This run uses the ASAP7 PDK with modified .lib files. The gates' delay, capacitance and power values were changed, so the results differ from those of the original ASAP7. The other PDK files (.lef, .gds, wire RC) are unchanged.

==> src/rtl/abs_diff_pkg.sv <==
// abs_diff_pkg: shared types and helpers for the approximate |a-b| pipeline.
//   mode_e     : per-transaction approximation mode
//   ones       : w-bit all-ones mask in a MAX_W container
//   approx_fn  : exact result -> approximate result for a given mode
//   sat_inc    : w-bit saturating increment
// Helpers work on a MAX_W-bit container so one function serves every WIDTH;
// callers narrow the result back with a size cast.
package abs_diff_pkg;

  typedef enum logic [1:0] {
    MODE_EXACT = 2'd0,
    MODE_TRUNC = 2'd1,
    MODE_FORCE = 2'd2,
    MODE_CONST = 2'd3
  } mode_e;

  localparam int MAX_W = 32;

  function automatic logic [MAX_W-1:0] ones(input int w);
    // w=0 shifts everything out and yields an empty mask
    return {MAX_W{1'b1}} >> (MAX_W - w);
  endfunction

  function automatic logic [MAX_W-1:0] approx_fn(input logic [MAX_W-1:0] exact,
                                                 input mode_e mode,
                                                 input int drop,
                                                 input int width);
    logic [MAX_W-1:0] mask;
    logic [MAX_W-1:0] res;
    mask = ones(drop);
    res  = exact;
    case (mode)
      MODE_TRUNC: res = exact & ~mask;
      MODE_FORCE: res = exact | mask;
      MODE_CONST: res = ones(width);
      default:    res = exact;
    endcase
    return res;
  endfunction

  function automatic logic [MAX_W-1:0] sat_inc(input logic [MAX_W-1:0] v, input int w);
    return (v == ones(w)) ? v : v + MAX_W'(1);
  endfunction

endpackage

==> src/rtl/abs_diff_err_monitor.sv <==
// abs_diff_err_monitor: saturating error statistics for the result stream.
//   clk, rst  : clock, async active-high reset
//   xfer      : a result is transferred this cycle
//   err, flag : error magnitude and threshold-violation flag of that result
//   clear     : synchronous clear; a coincident transfer still counts
//   samples, viol, max_err : statistics since the last clear
module abs_diff_err_monitor
  import abs_diff_pkg::*;
#(
  parameter int WIDTH = 4,
  parameter int CNT_W = 16
) (
  input  logic             clk,
  input  logic             rst,
  input  logic             xfer,
  input  logic [WIDTH-1:0] err,
  input  logic             flag,
  input  logic             clear,
  output logic [CNT_W-1:0] samples,
  output logic [CNT_W-1:0] viol,
  output logic [WIDTH-1:0] max_err
);

  always_ff @(posedge clk or posedge rst) begin
    if (rst) begin
      samples <= '0;
      viol    <= '0;
      max_err <= '0;
    end else if (clear) begin
      // clear restarts the window; the transfer of this cycle opens it
      samples <= xfer ? CNT_W'(1) : '0;
      viol    <= (xfer && flag) ? CNT_W'(1) : '0;
      max_err <= xfer ? err : '0;
    end else if (xfer) begin
      samples <= CNT_W'(sat_inc(MAX_W'(samples), CNT_W));
      if (flag) viol <= CNT_W'(sat_inc(MAX_W'(viol), CNT_W));
      if (err > max_err) max_err <= err;
    end
  end

endmodule

==> src/rtl/abs_diff_approx_pipe.sv <==
// abs_diff_approx_pipe: 2-stage elastic |a-b| with selectable approximation
// and an on-line error monitor.
//   clk, rst                     : clock, async active-high reset
//   in_valid/in_ready, in_a/b    : operand handshake, unsigned WIDTH-bit
//   in_mode                      : mode_e for this transaction
//   out_valid/out_ready          : result handshake
//   out_diff, out_err_flag       : approximate result, err > ET
//   stat_clear, stat_*           : statistics clear and counters
module abs_diff_approx_pipe
  import abs_diff_pkg::*;
#(
  parameter int WIDTH    = 4,
  parameter int DROP_LSB = 1,
  parameter int ET       = 4,
  parameter int CNT_W    = 16
) (
  input  logic             clk,
  input  logic             rst,
  input  logic             in_valid,
  output logic             in_ready,
  input  logic [WIDTH-1:0] in_a,
  input  logic [WIDTH-1:0] in_b,
  input  logic [1:0]       in_mode,
  output logic             out_valid,
  input  logic             out_ready,
  output logic [WIDTH-1:0] out_diff,
  output logic             out_err_flag,
  input  logic             stat_clear,
  output logic [CNT_W-1:0] stat_samples,
  output logic [CNT_W-1:0] stat_viol,
  output logic [WIDTH-1:0] stat_max_err
);

  localparam int STAGES = 2;
  localparam logic [MAX_W-1:0] ET_U = MAX_W'(ET);

  typedef struct packed {
    logic [WIDTH-1:0]  a;
    logic [WIDTH-1:0]  b;
    mode_e             mode;
    logic signed [WIDTH:0] diff;
  } s1_t;

  logic [STAGES:1]  vld_pipe;
  s1_t              s1;
  logic [WIDTH-1:0] s2_err;
  logic             s1_adv, in_xfer, out_xfer;
  logic [WIDTH-1:0] exact, approx, err;
  logic             flag;

  assign out_valid = vld_pipe[2];
  assign s1_adv    = !vld_pipe[2] | out_ready;
  assign in_ready  = !vld_pipe[1] | s1_adv;
  assign in_xfer   = in_valid & in_ready;
  assign out_xfer  = vld_pipe[2] & out_ready;

  // Negative difference: b-a is the magnitude and fits in WIDTH bits;
  // otherwise the low WIDTH bits of diff already are the magnitude.
  assign exact  = s1.diff[WIDTH] ? (s1.b - s1.a) : s1.diff[WIDTH-1:0];
  assign approx = WIDTH'(approx_fn(MAX_W'(exact), s1.mode, DROP_LSB, WIDTH));
  assign err    = (approx >= exact) ? (approx - exact) : (exact - approx);
  assign flag   = MAX_W'(err) > ET_U;

  always_ff @(posedge clk or posedge rst) begin
    if (rst) begin
      vld_pipe     <= '0;
      s1           <= '0;
      out_diff     <= '0;
      out_err_flag <= 1'b0;
      s2_err       <= '0;
    end else begin
      if (in_ready) vld_pipe[1] <= in_valid;
      if (in_xfer)
        s1 <= '{a: in_a, b: in_b, mode: mode_e'(in_mode),
                diff: $signed({1'b0, in_a}) - $signed({1'b0, in_b})};
      if (s1_adv) begin
        vld_pipe[2] <= vld_pipe[1];
        if (vld_pipe[1]) begin
          out_diff     <= approx;
          out_err_flag <= flag;
          s2_err       <= err;
        end
      end
    end
  end

  abs_diff_err_monitor #(.WIDTH(WIDTH), .CNT_W(CNT_W)) u_mon (
    .clk     (clk),
    .rst     (rst),
    .xfer    (out_xfer),
    .err     (s2_err),
    .flag    (out_err_flag),
    .clear   (stat_clear),
    .samples (stat_samples),
    .viol    (stat_viol),
    .max_err (stat_max_err)
  );

endmodule

==> config.mk <==
export PLATFORM = asap7
export DESIGN_NAME = abs_diff_approx_pipe
export DESIGN_NICKNAME = d
export VERILOG_FILES = /design/src/rtl/abs_diff_pkg.sv /design/src/rtl/abs_diff_err_monitor.sv /design/src/rtl/abs_diff_approx_pipe.sv
export SDC_FILE = /design/constraint.sdc
export NUM_CORES = 1
export LEC_CHECK = 0
export BUFFER_PORTS_ARGS = -buffer_cell BUFx4_ASAP7_75t_R
export CAP_MARGIN = 10
export CELL_PAD_IN_SITES_DETAIL_PLACEMENT = 0
export CELL_PAD_IN_SITES_GLOBAL_PLACEMENT = 1
export CORE_MARGIN = 3
export CORE_UTILIZATION = 46
export CORNER = WC
export DETAILED_ROUTE_END_ITERATION = 7
export MAX_ROUTING_LAYER = M5
export PLACE_DENSITY_LB_ADDON = 0.1
export SYNTH_ARGS = -nofsm -noshare
export SYNTH_HDL_FRONTEND = slang
export SYNTH_SLANG_ARGS = --single-unit
export WC_NLDM_LIB_FILES = /design/modified/asap7sc7p5t_AO_RVT_SS_nldm_211120.lib /design/modified/asap7sc7p5t_INVBUF_RVT_SS_nldm_220122.lib /design/modified/asap7sc7p5t_OA_RVT_SS_nldm_211120.lib /design/modified/asap7sc7p5t_SIMPLE_RVT_SS_nldm_211120.lib /design/modified/asap7sc7p5t_SEQ_RVT_SS_nldm_220123.lib
==> constraint.sdc <==
# times in ps, capacitances in fF
create_clock -name clk -period 530 [get_ports clk]
set_input_delay 53 -clock clk [delete_from_list [all_inputs] [get_ports clk]]
set_output_delay 53 -clock clk [all_outputs]
set_load 10 [all_outputs]
==> asap7_excerpts/config.mk <==
# From asap7/config.mk (excerpt)
# The design's config.mk overrides what is set with ?=.
export DONT_USE_CELLS          = *x1p*_ASAP7* *xp*_ASAP7*
export DONT_USE_CELLS          += SDF* ICG*
export IO_PLACER_H             ?= M4
export IO_PLACER_V             ?= M5
export MIN_ROUTING_LAYER       ?= M2
export MIN_CLK_ROUTING_LAYER   ?= M4
export MAX_ROUTING_LAYER       ?= M7
==> asap7_excerpts/tech.lef <==
# From asap7/lef/asap7_tech_1x_201209.lef (excerpt)
LAYER M1
  TYPE ROUTING ;
  DIRECTION VERTICAL ;
  PITCH 0.036 ;
  WIDTH 0.018 ;
END M1
LAYER M2
  TYPE ROUTING ;
  DIRECTION HORIZONTAL ;
  WIDTH 0.018 ;
  PITCH 0.045 0.036 ;
END M2
LAYER M3
  TYPE ROUTING ;
  DIRECTION VERTICAL ;
  PITCH 0.036 ;
  WIDTH 0.018 ;
END M3
LAYER M4
  TYPE ROUTING ;
  DIRECTION HORIZONTAL ;
  PITCH 0.048 ;
  WIDTH 0.024 ;
END M4
LAYER M5
  TYPE ROUTING ;
  DIRECTION VERTICAL ;
  PITCH 0.048 ;
  WIDTH 0.024 ;
END M5
LAYER M6
  TYPE ROUTING ;
  DIRECTION HORIZONTAL ;
  PITCH 0.064 ;
  WIDTH 0.032 ;
END M6
LAYER M7
  TYPE ROUTING ;
  DIRECTION VERTICAL ;
  PITCH 0.064 ;
  WIDTH 0.032 ;
  TYPE ROUTING ;
  DIRECTION VERTICAL ;
END M7
# From asap7/lef/asap7sc7p5t_28_R_1x_220121a.lef (excerpt)
SITE asap7sc7p5t
  CLASS CORE ;
  SIZE 0.054 BY 0.270 ;
END asap7sc7p5t
==> asap7_excerpts/setRC.tcl <==
# From asap7/setRC.tcl (excerpt)
# kohm/um and fF/um, for estimates until the routed wires are extracted.
set_layer_rc -layer M2 -resistance 4.62311E-02 -capacitance 1.84542E-01
set_layer_rc -layer M3 -resistance 3.63251E-02 -capacitance 1.53955E-01
set_layer_rc -layer M4 -resistance 2.03083E-02 -capacitance 1.89434E-01
set_layer_rc -layer M5 -resistance 1.93005E-02 -capacitance 1.71593E-01
set_layer_rc -layer M6 -resistance 1.18619E-02 -capacitance 1.76146E-01
set_layer_rc -layer M7 -resistance 1.25311E-02 -capacitance 1.47030E-01
set_wire_rc -signal -resistance 3.23151E-02 -capacitance 1.73323E-01
set_wire_rc -clock -resistance 5.13971E-02 -capacitance 1.44549E-01
==> asap7_excerpts/modified/cells.lib <==
/* modified .lib (not the original values) */
/* Excerpt of the modified library that the flow read. It holds, for a selection of cell families,
   the type with the most total area after synthesis. It also covers part of the worst setup path
   after layout. Some of that path's arcs have their delay table, with only the index points near
   the path's slews and loads. The other tables are samples, cut to their first index points. Units
   and nominal conditions, the same in each file, are given once. Other cells, attributes and tables
   are omitted. */
/* /design/modified/asap7sc7p5t_AO_RVT_SS_nldm_211120.lib (modified) */
library (asap7sc7p5t_AO_RVT_SS_nldm_211120) {
  delay_model : table_lookup;
  capacitive_load_unit (1,ff);
  leakage_power_unit : "1pW";
  time_unit : "1ps";
  voltage_unit : "1V";
  nom_voltage : 0.63;
  lu_table_template (delay_template_7x7_x1) {
    variable_1 : input_net_transition;
    variable_2 : total_output_net_capacitance;
  }
  cell (AO21x1_ASAP7_75t_R) {
    area : 0.08748;
    leakage_power () {
      value : 925.431;
    }
    pin (Y) {
      direction : output;
      function : "(A1 * A2) + (B)";
      max_capacitance : 46.08;
      timing () {
        related_pin : "A1";
        timing_sense : positive_unate;
        timing_type : combinational;
        cell_rise (delay_template_7x7_x1) {
          index_1 ("5, 10, 20");
          index_2 ("0.72, 1.44");
          values ( \
            "19.1337, 23.2052", \
            "20.1128, 24.1868", \
            "22.0066, 26.054" \
          );
        }
      }
    }
    pin (A1) {
      direction : input;
      capacitance : 0.586537;
      rise_capacitance : 0.586537;
      fall_capacitance : 0.578048;
    }
    pin (A2) {
      direction : input;
      capacitance : 0.602207;
      rise_capacitance : 0.601936;
      fall_capacitance : 0.602207;
    }
    pin (B) {
      direction : input;
      capacitance : 0.603221;
      rise_capacitance : 0.598889;
      fall_capacitance : 0.603221;
    }
  }
}
/* /design/modified/asap7sc7p5t_INVBUF_RVT_SS_nldm_220122.lib (modified) */
library (asap7sc7p5t_INVBUF_RVT_SS_nldm_211120) {
  lu_table_template (delay_template_7x7_x1) {
    variable_1 : input_net_transition;
    variable_2 : total_output_net_capacitance;
  }
  power_lut_template (power_template_7x7_x1) {
    variable_1 : input_transition_time;
    variable_2 : total_output_net_capacitance;
  }
  cell (BUFx2_ASAP7_75t_R) {
    area : 0.0729;
    leakage_power () {
      value : 942.95;
    }
    pin (Y) {
      direction : output;
      function : "A";
      max_capacitance : 92.16;
    }
    pin (A) {
      direction : input;
      capacitance : 0.48624;
      rise_capacitance : 0.48624;
      fall_capacitance : 0.48612;
    }
  }
  cell (BUFx3_ASAP7_75t_R) {
    area : 0.08748;
    pin (Y) {
      direction : output;
      function : "A";
      max_capacitance : 92.16;
      timing () {
        related_pin : "A";
        timing_sense : positive_unate;
        timing_type : combinational;
        cell_fall (delay_template_7x7_x1) {
          index_1 ("10, 20, 40, 80");
          index_2 ("2.88, 5.76, 11.52");
          values ( \
            "29.8185, 35.4588, 45.4512", \
            "33.4763, 39.1304, 49.1311", \
            "40.4033, 46.0787, 56.0753", \
            "51.3206, 57.2445, 67.4644" \
          );
        }
      }
    }
    pin (A) {
      direction : input;
      capacitance : 0.564199;
      rise_capacitance : 0.56415;
      fall_capacitance : 0.564199;
    }
  }
  cell (BUFx4_ASAP7_75t_R) {
    area : 0.10206;
    pin (Y) {
      direction : output;
      function : "A";
      max_capacitance : 184.32;
      timing () {
        related_pin : "A";
        timing_sense : positive_unate;
        timing_type : combinational;
        cell_fall (delay_template_7x7_x1) {
          index_1 ("20, 40, 80");
          index_2 ("5.76, 11.52");
          values ( \
            "50.4083, 59.4001", \
            "57.8161, 66.8055", \
            "71.813, 80.8017" \
          );
        }
      }
    }
    pin (A) {
      direction : input;
      capacitance : 0.49093;
      rise_capacitance : 0.49093;
      fall_capacitance : 0.49021;
    }
  }
  cell (INVx1_ASAP7_75t_R) {
    area : 0.04374;
    leakage_power () {
      value : 579.87;
    }
    pin (Y) {
      direction : output;
      function : "!A";
      max_capacitance : 46.08;
      timing () {
        related_pin : "A";
        timing_sense : negative_unate;
        timing_type : combinational;
        cell_rise (delay_template_7x7_x1) {
          index_1 ("5, 10, 20");
          index_2 ("0.72, 1.44");
          values ( \
            "8.34627, 12.2836", \
            "9.83262, 13.7971", \
            "12.7764, 16.8242" \
          );
        }
      }
      internal_power () {
        related_pin : "A";
        rise_power (power_template_7x7_x1) {
          index_1 ("5, 10");
          index_2 ("0.72, 1.44");
          values ( \
            "0.101631, 0.1032", \
            "0.0987259, 0.100962" \
          );
        }
      }
    }
    pin (A) {
      direction : input;
      capacitance : 0.625067;
      rise_capacitance : 0.625067;
      fall_capacitance : 0.624361;
    }
  }
}
/* /design/modified/asap7sc7p5t_OA_RVT_SS_nldm_211120.lib (modified) */
library (asap7sc7p5t_OA_RVT_SS_nldm_211120) {
  lu_table_template (delay_template_7x7_x1) {
    variable_1 : input_net_transition;
    variable_2 : total_output_net_capacitance;
  }
  power_lut_template (power_template_7x7_x1) {
    variable_1 : input_transition_time;
    variable_2 : total_output_net_capacitance;
  }
  cell (OA21x2_ASAP7_75t_R) {
    area : 0.10206;
    leakage_power () {
      value : 1222.88;
    }
    pin (Y) {
      direction : output;
      function : "(A1 * B) + (A2 * B)";
      max_capacitance : 92.16;
      timing () {
        related_pin : "A1";
        timing_sense : positive_unate;
        timing_type : combinational;
        cell_rise (delay_template_7x7_x1) {
          index_1 ("5, 10");
          index_2 ("1.44, 2.88, 5.76");
          values ( \
            "26.5736, 31.6796, 40.5914", \
            "27.921, 33.034, 41.9487" \
          );
        }
      }
      internal_power () {
        related_pin : "B";
        when : "(!A1 * A2)";
        rise_power (power_template_7x7_x1) {
          index_1 ("5, 10, 20");
          index_2 ("1.44, 2.88");
          values ( \
            "0.108747, 0.113524", \
            "0.107225, 0.111834", \
            "0.104655, 0.108829" \
          );
        }
      }
    }
    pin (A1) {
      direction : input;
      capacitance : 0.554045;
      rise_capacitance : 0.548997;
      fall_capacitance : 0.554045;
    }
    pin (A2) {
      direction : input;
      capacitance : 0.586358;
      rise_capacitance : 0.586358;
      fall_capacitance : 0.585517;
    }
    pin (B) {
      direction : input;
      capacitance : 0.574137;
      rise_capacitance : 0.574137;
      fall_capacitance : 0.567591;
    }
  }
}
/* /design/modified/asap7sc7p5t_SIMPLE_RVT_SS_nldm_211120.lib (modified) */
library (asap7sc7p5t_SIMPLE_RVT_SS_nldm_211120) {
  lu_table_template (delay_template_7x7_x1) {
    variable_1 : input_net_transition;
    variable_2 : total_output_net_capacitance;
  }
  cell (AND2x2_ASAP7_75t_R) {
    area : 0.08748;
    leakage_power () {
      value : 1309.91;
    }
    pin (Y) {
      direction : output;
      function : "(A * B)";
      max_capacitance : 92.16;
      timing () {
        related_pin : "A";
        timing_sense : positive_unate;
        timing_type : combinational;
        cell_rise (delay_template_7x7_x1) {
          index_1 ("5, 10, 20");
          index_2 ("1.44, 2.88");
          values ( \
            "23.2319, 27.8902", \
            "24.4026, 29.0586", \
            "26.5533, 31.1948" \
          );
        }
      }
    }
    pin (A) {
      direction : input;
      capacitance : 0.545945;
      rise_capacitance : 0.545945;
      fall_capacitance : 0.533328;
    }
    pin (B) {
      direction : input;
      capacitance : 0.598273;
      rise_capacitance : 0.597663;
      fall_capacitance : 0.598273;
    }
  }
  cell (FAx1_ASAP7_75t_R) {
    area : 0.20412;
    leakage_power () {
      value : 1494.52;
    }
    pin (CON) {
      direction : output;
      function : "(!A * !B) + (!A * !CI) + (!B * !CI)";
      max_capacitance : 46.08;
      timing () {
        related_pin : "A";
        timing_sense : negative_unate;
        timing_type : combinational;
        cell_rise (delay_template_7x7_x1) {
          index_1 ("5, 10, 20");
          index_2 ("0.72, 1.44, 2.88");
          values ( \
            "33.3777, 44.0556, 65.2319", \
            "35.3274, 46.0379, 67.265", \
            "38.7713, 49.5199, 70.7271" \
          );
        }
      }
    }
    pin (SN) {
      direction : output;
      function : "(A * B * !CI) + (A * !B * CI) + (!A * B * CI) + (!A * !B * !CI)";
      max_capacitance : 46.08;
    }
    pin (A) {
      direction : input;
      capacitance : 2.08496;
      rise_capacitance : 2.08496;
      fall_capacitance : 2.08087;
    }
    pin (B) {
      direction : input;
      capacitance : 2.28131;
      rise_capacitance : 2.28005;
      fall_capacitance : 2.28131;
    }
    pin (CI) {
      direction : input;
      capacitance : 1.73116;
      rise_capacitance : 1.72546;
      fall_capacitance : 1.73116;
    }
  }
  cell (NAND2x1_ASAP7_75t_R) {
    area : 0.08748;
    leakage_power () {
      value : 948.507;
    }
    pin (Y) {
      direction : output;
      function : "(!A) + (!B)";
      max_capacitance : 46.08;
      timing () {
        related_pin : "A";
        timing_sense : negative_unate;
        timing_type : combinational;
        cell_rise (delay_template_7x7_x1) {
          index_1 ("5, 10, 20");
          index_2 ("0.72, 1.44, 2.88");
          values ( \
            "13.1337, 17.2982, 25.4518", \
            "14.5763, 18.7766, 26.964", \
            "17.6803, 21.8551, 30.0428" \
          );
        }
      }
    }
    pin (A) {
      direction : input;
      capacitance : 0.786164;
      rise_capacitance : 0.786164;
      fall_capacitance : 0.758557;
    }
    pin (B) {
      direction : input;
      capacitance : 0.785777;
      rise_capacitance : 0.785699;
      fall_capacitance : 0.785777;
    }
  }
  cell (NOR2x1_ASAP7_75t_R) {
    area : 0.08748;
    leakage_power () {
      value : 1298.43;
    }
    pin (Y) {
      direction : output;
      function : "(!A * !B)";
      max_capacitance : 46.08;
      timing () {
        related_pin : "A";
        timing_sense : negative_unate;
        timing_type : combinational;
        cell_rise (delay_template_7x7_x1) {
          index_1 ("5, 10");
          index_2 ("0.72, 1.44, 2.88");
          values ( \
            "13.6658, 18.2229, 27.2376", \
            "15.2653, 19.8562, 28.9079" \
          );
        }
      }
    }
    pin (A) {
      direction : input;
      capacitance : 0.855587;
      rise_capacitance : 0.830914;
      fall_capacitance : 0.855587;
    }
    pin (B) {
      direction : input;
      capacitance : 0.869645;
      rise_capacitance : 0.869645;
      fall_capacitance : 0.868077;
    }
  }
  cell (OR3x1_ASAP7_75t_R) {
    area : 0.08748;
    leakage_power () {
      value : 1141.65;
    }
    pin (Y) {
      direction : output;
      function : "(A) + (B) + (C)";
      max_capacitance : 46.08;
      timing () {
        related_pin : "A";
        timing_sense : positive_unate;
        timing_type : combinational;
        cell_fall (delay_template_7x7_x1) {
          index_1 ("80, 160");
          index_2 ("1.44, 2.88");
          values ( \
            "50.6713, 57.9629", \
            "60.9905, 68.488" \
          );
        }
      }
    }
    pin (A) {
      direction : input;
      capacitance : 0.631556;
      rise_capacitance : 0.631556;
      fall_capacitance : 0.630705;
    }
    pin (B) {
      direction : input;
      capacitance : 0.587538;
      rise_capacitance : 0.579955;
      fall_capacitance : 0.587538;
    }
    pin (C) {
      direction : input;
      capacitance : 0.588138;
      rise_capacitance : 0.577863;
      fall_capacitance : 0.588138;
    }
  }
  cell (TIEHIx1_ASAP7_75t_R) {
    area : 0.04374;
    leakage_power () {
      value : 0.665827;
    }
    pin (H) {
      direction : output;
      function : "1";
    }
  }
  cell (XNOR2x1_ASAP7_75t_R) {
    area : 0.17496;
    leakage_power () {
      value : 2260.07;
    }
    pin (Y) {
      direction : output;
      function : "(A * B) + (!A * !B)";
      max_capacitance : 46.08;
      timing () {
        related_pin : "A";
        timing_sense : positive_unate;
        timing_type : combinational;
        when : "B";
        cell_rise (delay_template_7x7_x1) {
          index_1 ("5, 10, 20");
          index_2 ("0.72, 1.44");
          values ( \
            "30.9838, 34.7171", \
            "32.5588, 36.2054", \
            "36.3276, 39.8397" \
          );
        }
      }
    }
    pin (A) {
      direction : input;
      capacitance : 1.29558;
      rise_capacitance : 1.28447;
      fall_capacitance : 1.29558;
    }
    pin (B) {
      direction : input;
      capacitance : 1.30379;
      rise_capacitance : 1.29843;
      fall_capacitance : 1.30379;
    }
  }
}
/* /design/modified/asap7sc7p5t_SEQ_RVT_SS_nldm_220123.lib (modified) */
library (asap7sc7p5t_SEQ_RVT_SS_nldm_220123) {
  lu_table_template (delay_template_7x7) {
    variable_1 : input_net_transition;
    variable_2 : total_output_net_capacitance;
  }
  power_lut_template (passive_power_template_7x1) {
    variable_1 : input_transition_time;
  }
  cell (DFFASRHQNx1_ASAP7_75t_R) {
    area : 0.37908;
    leakage_power () {
      value : 1882.06;
    }
    pin (QN) {
      direction : output;
      function : "IQN";
      max_capacitance : 46.08;
      timing () {
        related_pin : "CLK";
        timing_sense : non_unate;
        timing_type : rising_edge;
        cell_fall (delay_template_7x7) {
          index_1 ("20, 40, 80");
          index_2 ("5.76, 11.52, 23.04");
          values ( \
            "161.173, 201.698, 273.813", \
            "169.729, 210.298, 282.389", \
            "183.46, 224.036, 296.062" \
          );
        }
      }
    }
    pin (CLK) {
      direction : input;
      capacitance : 0.47738;
      rise_capacitance : 0.47738;
      fall_capacitance : 0.476736;
      internal_power () {
        when : "(!D * !RESETN * !SETN * !QN)";
        rise_power (passive_power_template_7x1) {
          index_1 ("5, 10");
          values ( \
            "0.159201, 0.158022" \
          );
        }
      }
    }
    pin (D) {
      direction : input;
      capacitance : 0.580592;
      rise_capacitance : 0.580592;
      fall_capacitance : 0.573862;
    }
    pin (RESETN) {
      direction : input;
      capacitance : 0.774428;
      rise_capacitance : 0.774428;
      fall_capacitance : 0.771173;
    }
    pin (SETN) {
      direction : input;
      capacitance : 1.12905;
      rise_capacitance : 1.12905;
      fall_capacitance : 1.12849;
    }
    ff (IQN,IQNN) {
      clear : "!SETN";
      clocked_on : "CLK";
      next_state : "!D";
      preset : "!RESETN";
    }
  }
}
The following results are with the modified .lib, not the original.
### Yosys cells after proc, flatten, opt, wreduce, memory -nomap -nowiden

Index checks and enable logic that the tools add are counted.

| cells by class | value |
|---|---|
| add/subtract/negate cells | 6 |
| $lt $le $gt $ge | 3 |
| equality and inequality tests | 7 |
| mux-type cells | 16 |
| bitwise gates (word level) | 4 |
| reduce and logical (&&, ||, !) cells | 10 |

Operators by type and width:

| operator | number |
|---|---|
| 16-bit two-way mux | 7 |
| 16-bit by 1-bit adder with 16-bit output (second input constant) | 2 |
| 16-bit equality test (second input constant) | 2 |
| 4-bit two-way mux | 6 |
| 4-bit one-hot mux with 3 select lines | 1 |
| 4-bit subtractor | 3 |
| 2-bit AND reduction | 3 |
| 2-bit nonzero test | 3 |
| 4-bit by 4-bit subtractor with 5-bit output | 1 |
| 2-bit equality test (second input constant) | 2 |
| 4-bit greater-or-equal comparator | 1 |
| 4-bit by 3-bit greater-than comparator with 1-bit output (second input constant) | 1 |
| 4-bit greater-than comparator | 1 |
| 2-bit != test (second input constant) | 2 |
| 3-bit AND reduction | 1 |
| 1-bit AND | 2 |
| 2-bit by 1-bit equality test with 1-bit output (second input constant) | 1 |
| 1-bit zero test | 2 |
| 1-bit two-way mux | 2 |
| 1-bit OR | 2 |
| 1-bit logical AND | 1 |

| word-level totals | value |
|---|---|
| register bits | 62 |
| bits of input ports | 15 |
| output and inout bits | 43 |
| word-level logic and storage cells | 58 |

### Logic depth before layout (Yosys ltp)

| depth | value |
|---|---|
| depth after elaboration | 6 |
| mapped depth | 8 |
| gate-level depth less buffers | 8 |

### By module

Synthesis repeated with hierarchy kept, for this count alone.

| unflattened totals | value |
|---|---|
| cells, all modules | 360 |
| area, all modules | 51.278 um^2 |

By module, submodules not included:

| module | times used | cells an instance | area an instance (um^2) | seq. area each (um^2) |
|---|---|---|---|---|
| abs_diff_err_monitor | 1 | 211 | 29.729 | 13.647 |
| abs_diff_approx_pipe | 1 | 149 | 21.549 | 9.856 |

### Worst setup path after synthesis

Ideal clock, no wire load.

| path | value |
|---|---|
| path kind | register -> register |
| start | register out_err_flag |
| end | register u_mon.viol[4] |
| setup time | 41.4 ps |
| arrival time | 435.7 ps |
| data required time | 488.6 ps |
| path slack | 52.9 ps |
| cell stages (with the launch flop) | 7 |
| path buffers | 0 |
| period minus slack after synthesis | 477.1 ps |
| cells stage by stage | DFFASRHQNx1 -> INVx1 -> AND3x1 -> OA21x2 -> AND5x1 -> XNOR2x1 -> AND2x2 |

| between the ends | value |
|---|---|
| word-level cells in the longest chain between the ends | 2 |

Ends and longest elaborated chain:

| item | RTL line | RTL |
|---|---|---|
| start: declaration | abs_diff_approx_pipe.sv:27 | `output logic out_err_flag,` |
| start signal: assignment | abs_diff_approx_pipe.sv:80 | `out_err_flag <= flag;` |
| 2-bit nonzero test (no line) | - |  |
| 3-bit AND reduction (no line) | - |  |
| end signal: assignment | abs_diff_err_monitor.sv:32 | `viol <= (xfer && flag) ? CNT_W'(1) : '0;` |
| end signal: assignment | abs_diff_err_monitor.sv:36 | `if (flag) viol <= CNT_W'(sat_inc(MAX_W'(viol), CNT_W));` |
| end: declaration | abs_diff_err_monitor.sv:20 | `output logic [CNT_W-1:0] viol,` |

Every way passes these cells.
A chain may end at the register's enable or synchronous reset.

### Worst setup path in the final report

| path | value |
|---|---|
| start | register vld_pipe[2] (netlist name) |
| end | output in_ready |

| between the ends | value |
|---|---|
| word-level cells in the longest chain between the ends | 3 |

Ends and longest elaborated chain:

| item | RTL line | RTL |
|---|---|---|
| start: declaration | abs_diff_approx_pipe.sv:44 | `logic [STAGES:1] vld_pipe;` |
| 1-bit zero test | abs_diff_approx_pipe.sv:52 | `assign s1_adv = !vld_pipe[2] \| out_ready;` |
| 1-bit OR | abs_diff_approx_pipe.sv:52 |  |
| 1-bit OR | abs_diff_approx_pipe.sv:53 | `assign in_ready = !vld_pipe[1] \| s1_adv;` |
| end: declaration | abs_diff_approx_pipe.sv:20 | `output logic in_ready,` |

Every way passes these cells.

### Use of the excerpt's cells after synthesis

Cells by type:

| cell type | number | total area (um^2) |
|---|---|---|
| DFFASRHQNx1 | 62 | 23.503 |
| INVx1 | 66 | 2.887 |
| OA21x2 | 19 | 1.939 |
| AO21x1 | 21 | 1.837 |
| AND2x2 | 19 | 1.662 |
| OR3x1 | 16 | 1.400 |
| XNOR2x1 | 8 | 1.400 |
| NAND2x1 | 15 | 1.312 |
| NOR2x1 | 10 | 0.875 |
| FAx1 | 4 | 0.816 |
| BUFx2 | 11 | 0.802 |
| BUFx3 | 2 | 0.175 |
| TIEHIx1 | 1 | 0.044 |
| other types (21) | 96 | 11.314 |
| all cells | 350 | 49.966 |

### Cell delays on the worst setup path of the routed design

Extracted parasitics: loads include the wires, and delays are computed at the effective capacitance, not at the whole load.

| start of the path | value |
|---|---|
| path kind | register -> output |
| clock arrival at the launching flip-flop | 92.7 ps |

Arcs:

| cell type | arc | transitions | wire delay to the input (ps) | slew at the input (ps) | load (fF) | cell delay (ps) |
|---|---|---|---|---|---|---|
| DFFASRHQNx1 | CLK->QN | rise->fall | 0.0 | 49.7 | 7.04 | 181.4 |
| OR3x1 | A->Y | fall->fall | 0.9 | 127.0 | 1.53 | 57.2 |
| BUFx3 | A->Y | fall->fall | 0.1 | 23.6 | 7.84 | 43.3 |
| BUFx4 | A->Y | fall->fall | 1.5 | 35.4 | 10.26 | 62.2 |

| end of the path | value |
|---|---|
| arrival time | 441.0 ps |
| data required time | 477.0 ps |
| path slack | 36.0 ps |

The following results are with the modified .lib, not the original.
==> impl_metrics.toml <==
[die]
die_area_um2 = 269.7
coreArea_um2 = 103.6
boundaryPins = 58
start_util_pct = 48.24
die_h_um = 16.42
die_x_um = 16.42
core.rowCount = 37

[sta]
rsz0062_at_grt = "no"
finalSetupTns_ps = 0
hold_viol = 0
finalSetupViolCount = 0
timing.hold.ws_ps = 5.669
fin_skew_ps = 8.932
tightest_slew_ps = 268.1
max-slew-margin-rel_pct = 16.23
min_period_ps = 494.0
min_period_over_period_pct = 93.21
slew_violations = 0
max_freq_mhz = 2024

[layout]
nFillCells = 605
layout-drive-gt1-share_pct = 33.67
syn2layout_area_growth_pct = 26.44
diodes = 0
fin_nets = 513

[cts]
cts_resized = 0
clkSinkCount = 62
postCtsSetupBuffers = 0
ctsHtreeMaxLevel = 3
cts_hold_buf = 13
clock_path_buffers = 2
clk_pin_slew_ps = 50
cts_buffers = 9
root_buffer = "BUFx2"
clk_latency_ps = 95
cts_tree = "done"

[global_routing]
grt_pass1_vias = 3293
track_usage_pct = 6.253
grt_overflow = 0
grt_max_degree = 63
grt_pass1_wl_um = 1653

[setup_path]
worstPathRequired_ps = 477
path_buf_inv = 2
slowest_stage = "DFFASRHQNx1"
cpLargestDelayFamily = "flip-flops"
critPathKind = "reg2out"
worstPathCellList = "OR3x1 > BUFx3 > BUFx4"
crit_path_end_kind = "output pin"
slowest_delay_ps = 181
crit_arrival_ps = 441
path_max_fanout = 10
crit_path_start_kind = "flop"

[yosys]
ys_warn_count = 1
yosysTopAreaCell = "DFFASRHQNx1"
synth.most_common_cell = "INVx1"
synth_seq_area_share_pct = 47.04
syn_area_per_cell_um2 = 0.1428
synth.distinct_cells = 34
netlist_area_um2 = 49.97
netlist.area_leader.share_pct = 47.04
syn-instance-count = 350
ys_top_cells_by_count = "INVx1, DFFASRHQNx1, AO21x1"
synthArstFlopShare_pct = 100.0
ys.flop_type = "DFFASRHQNx1"
synth.ff_latch_count = 62
synthTopCellsByArea = "DFFASRHQNx1, INVx1, OA21x2"

[routing]
wire_per_inst_um = 1.815
drc_errors = 0
num_vias = 3547
drt-vias-per-instance = 6.190
drt-pass1-iter-count = 4
drt-total-wl_um = 1040
ant_nets = 0
drt_iter0_drc = 101

[power]
power.density_mw_per_mm2 = 3925
power.leakage_nw = 404.7
vdd_drop_max_mv = 2.265

[outcome]
status = "finished clean"

[min_path]
min_path_type = "in2async"

[placed_design]
port_buffers = 57
place_hpwl_um = 795.3
place.gp.congestion = 0.5777

[run]
maxCapViolCount = 0
per-stage QoR:
step                power (mW)  cells  util [%]  area (µm²)  worst slack (ps)
floorplan               0.1694    411         -       52.63             52.91
global placement        0.1887    540     58.53       60.62             67.55
detailed placement      0.1895    540     58.53       60.62             60.29
CTS                     0.2499    569     60.71       62.88             33.45
global route            0.2599    573     60.99       63.18             18.69
finish                  0.2480    573     60.99       63.18             36.00
final timing paths:
| path | startpoint | slack [ps] | depth (start not counted) | endpoint |
|---|---|---|---|---|
| setup / recovery | vld_pipe[2] | 36 | 3 | in_ready |
| hold / removal | rst | 6 | 2 | u_mon.max_err[1] |
| setup reg to reg | u_mon.viol[3] | 53 | 6 | u_mon.viol[15] |
| hold reg to reg | out_diff[0] | 97 | 1 | out_diff[0] |
| max in group asynchronous | rst | 441 | 2 | u_mon.viol[10] |
| min in group clk | in_mode[0] | 10 | 3 | s1[5] |
cell usage in the layout (no fill, tap or decap), types with 14 or more instances in the layout:
cell / count
AND2x2: 19
AND3x1: 14
AO21x1: 21
BUFx2: 26
BUFx4: 57
DFFASRHQNx1: 62
INVx1: 65
NAND2x1: 15
OA21x2: 19
OAI21x1: 15
OR3x1: 16
TIEHIx1: 62
logic make-up (layout without fill, tap and decap cells):
kind of cell	after synthesis	after routing	synth area share, %
flops	62	62	47.04
other cells	1	62	0.08754
buf+inv	81	169	8.141
compound gates	83	83	18.12
xor+xnor	18	18	6.011
simple gates	101	101	18.97
fa+ha+maj	4	4	1.634
where the power goes:
part | internal, mW | switching, mW
clock network | 0.0192 | 0.0407
logic | 0.0395 | 0.0661
registers | 0.0710 | 0.0110
total | 0.130 | 0.118
state kept, by name, indices dropped and copies added, names as in the netlist:
register       flops
u_mon.samples     16
u_mon.viol        16
s1                15
out_diff           4
s2_err             4
u_mon.max_err      4
vld_pipe           2
out_err_flag       1
final cells by class:
type / count / area [µm²] / area share [%]
clock buffer: 13 / 1.123 / 1.777
clock inverter: 3 / 0.1895 / 0.3000
inverter: 67 / 2.974 / 4.708
multi-input combinational: 206 / 22.35 / 35.38
sequential: 62 / 23.50 / 37.20
tap: 74 / 2.158 / 3.416
tie: 62 / 2.712 / 4.293
timing repair buffer: 86 / 8.165 / 12.92
worst reg2reg max path, delay by kind of cell, from the launching register on:
kind	cells	stage delay, ps
compound gates	2	58
flops	1	154
simple gates	4	230
per-layer routing:
layer  routed length [µm]  GRT usage, %  up-vias
M1                      -             -     1361
M2                    413         10.90     1968
M3                    480         8.742      178
M4                    110         2.300       40
M5                     35         1.607        0
M6                      0             -        0
M7                      0             -        -
No activity file was read; power rests on OpenSTA's default activity.
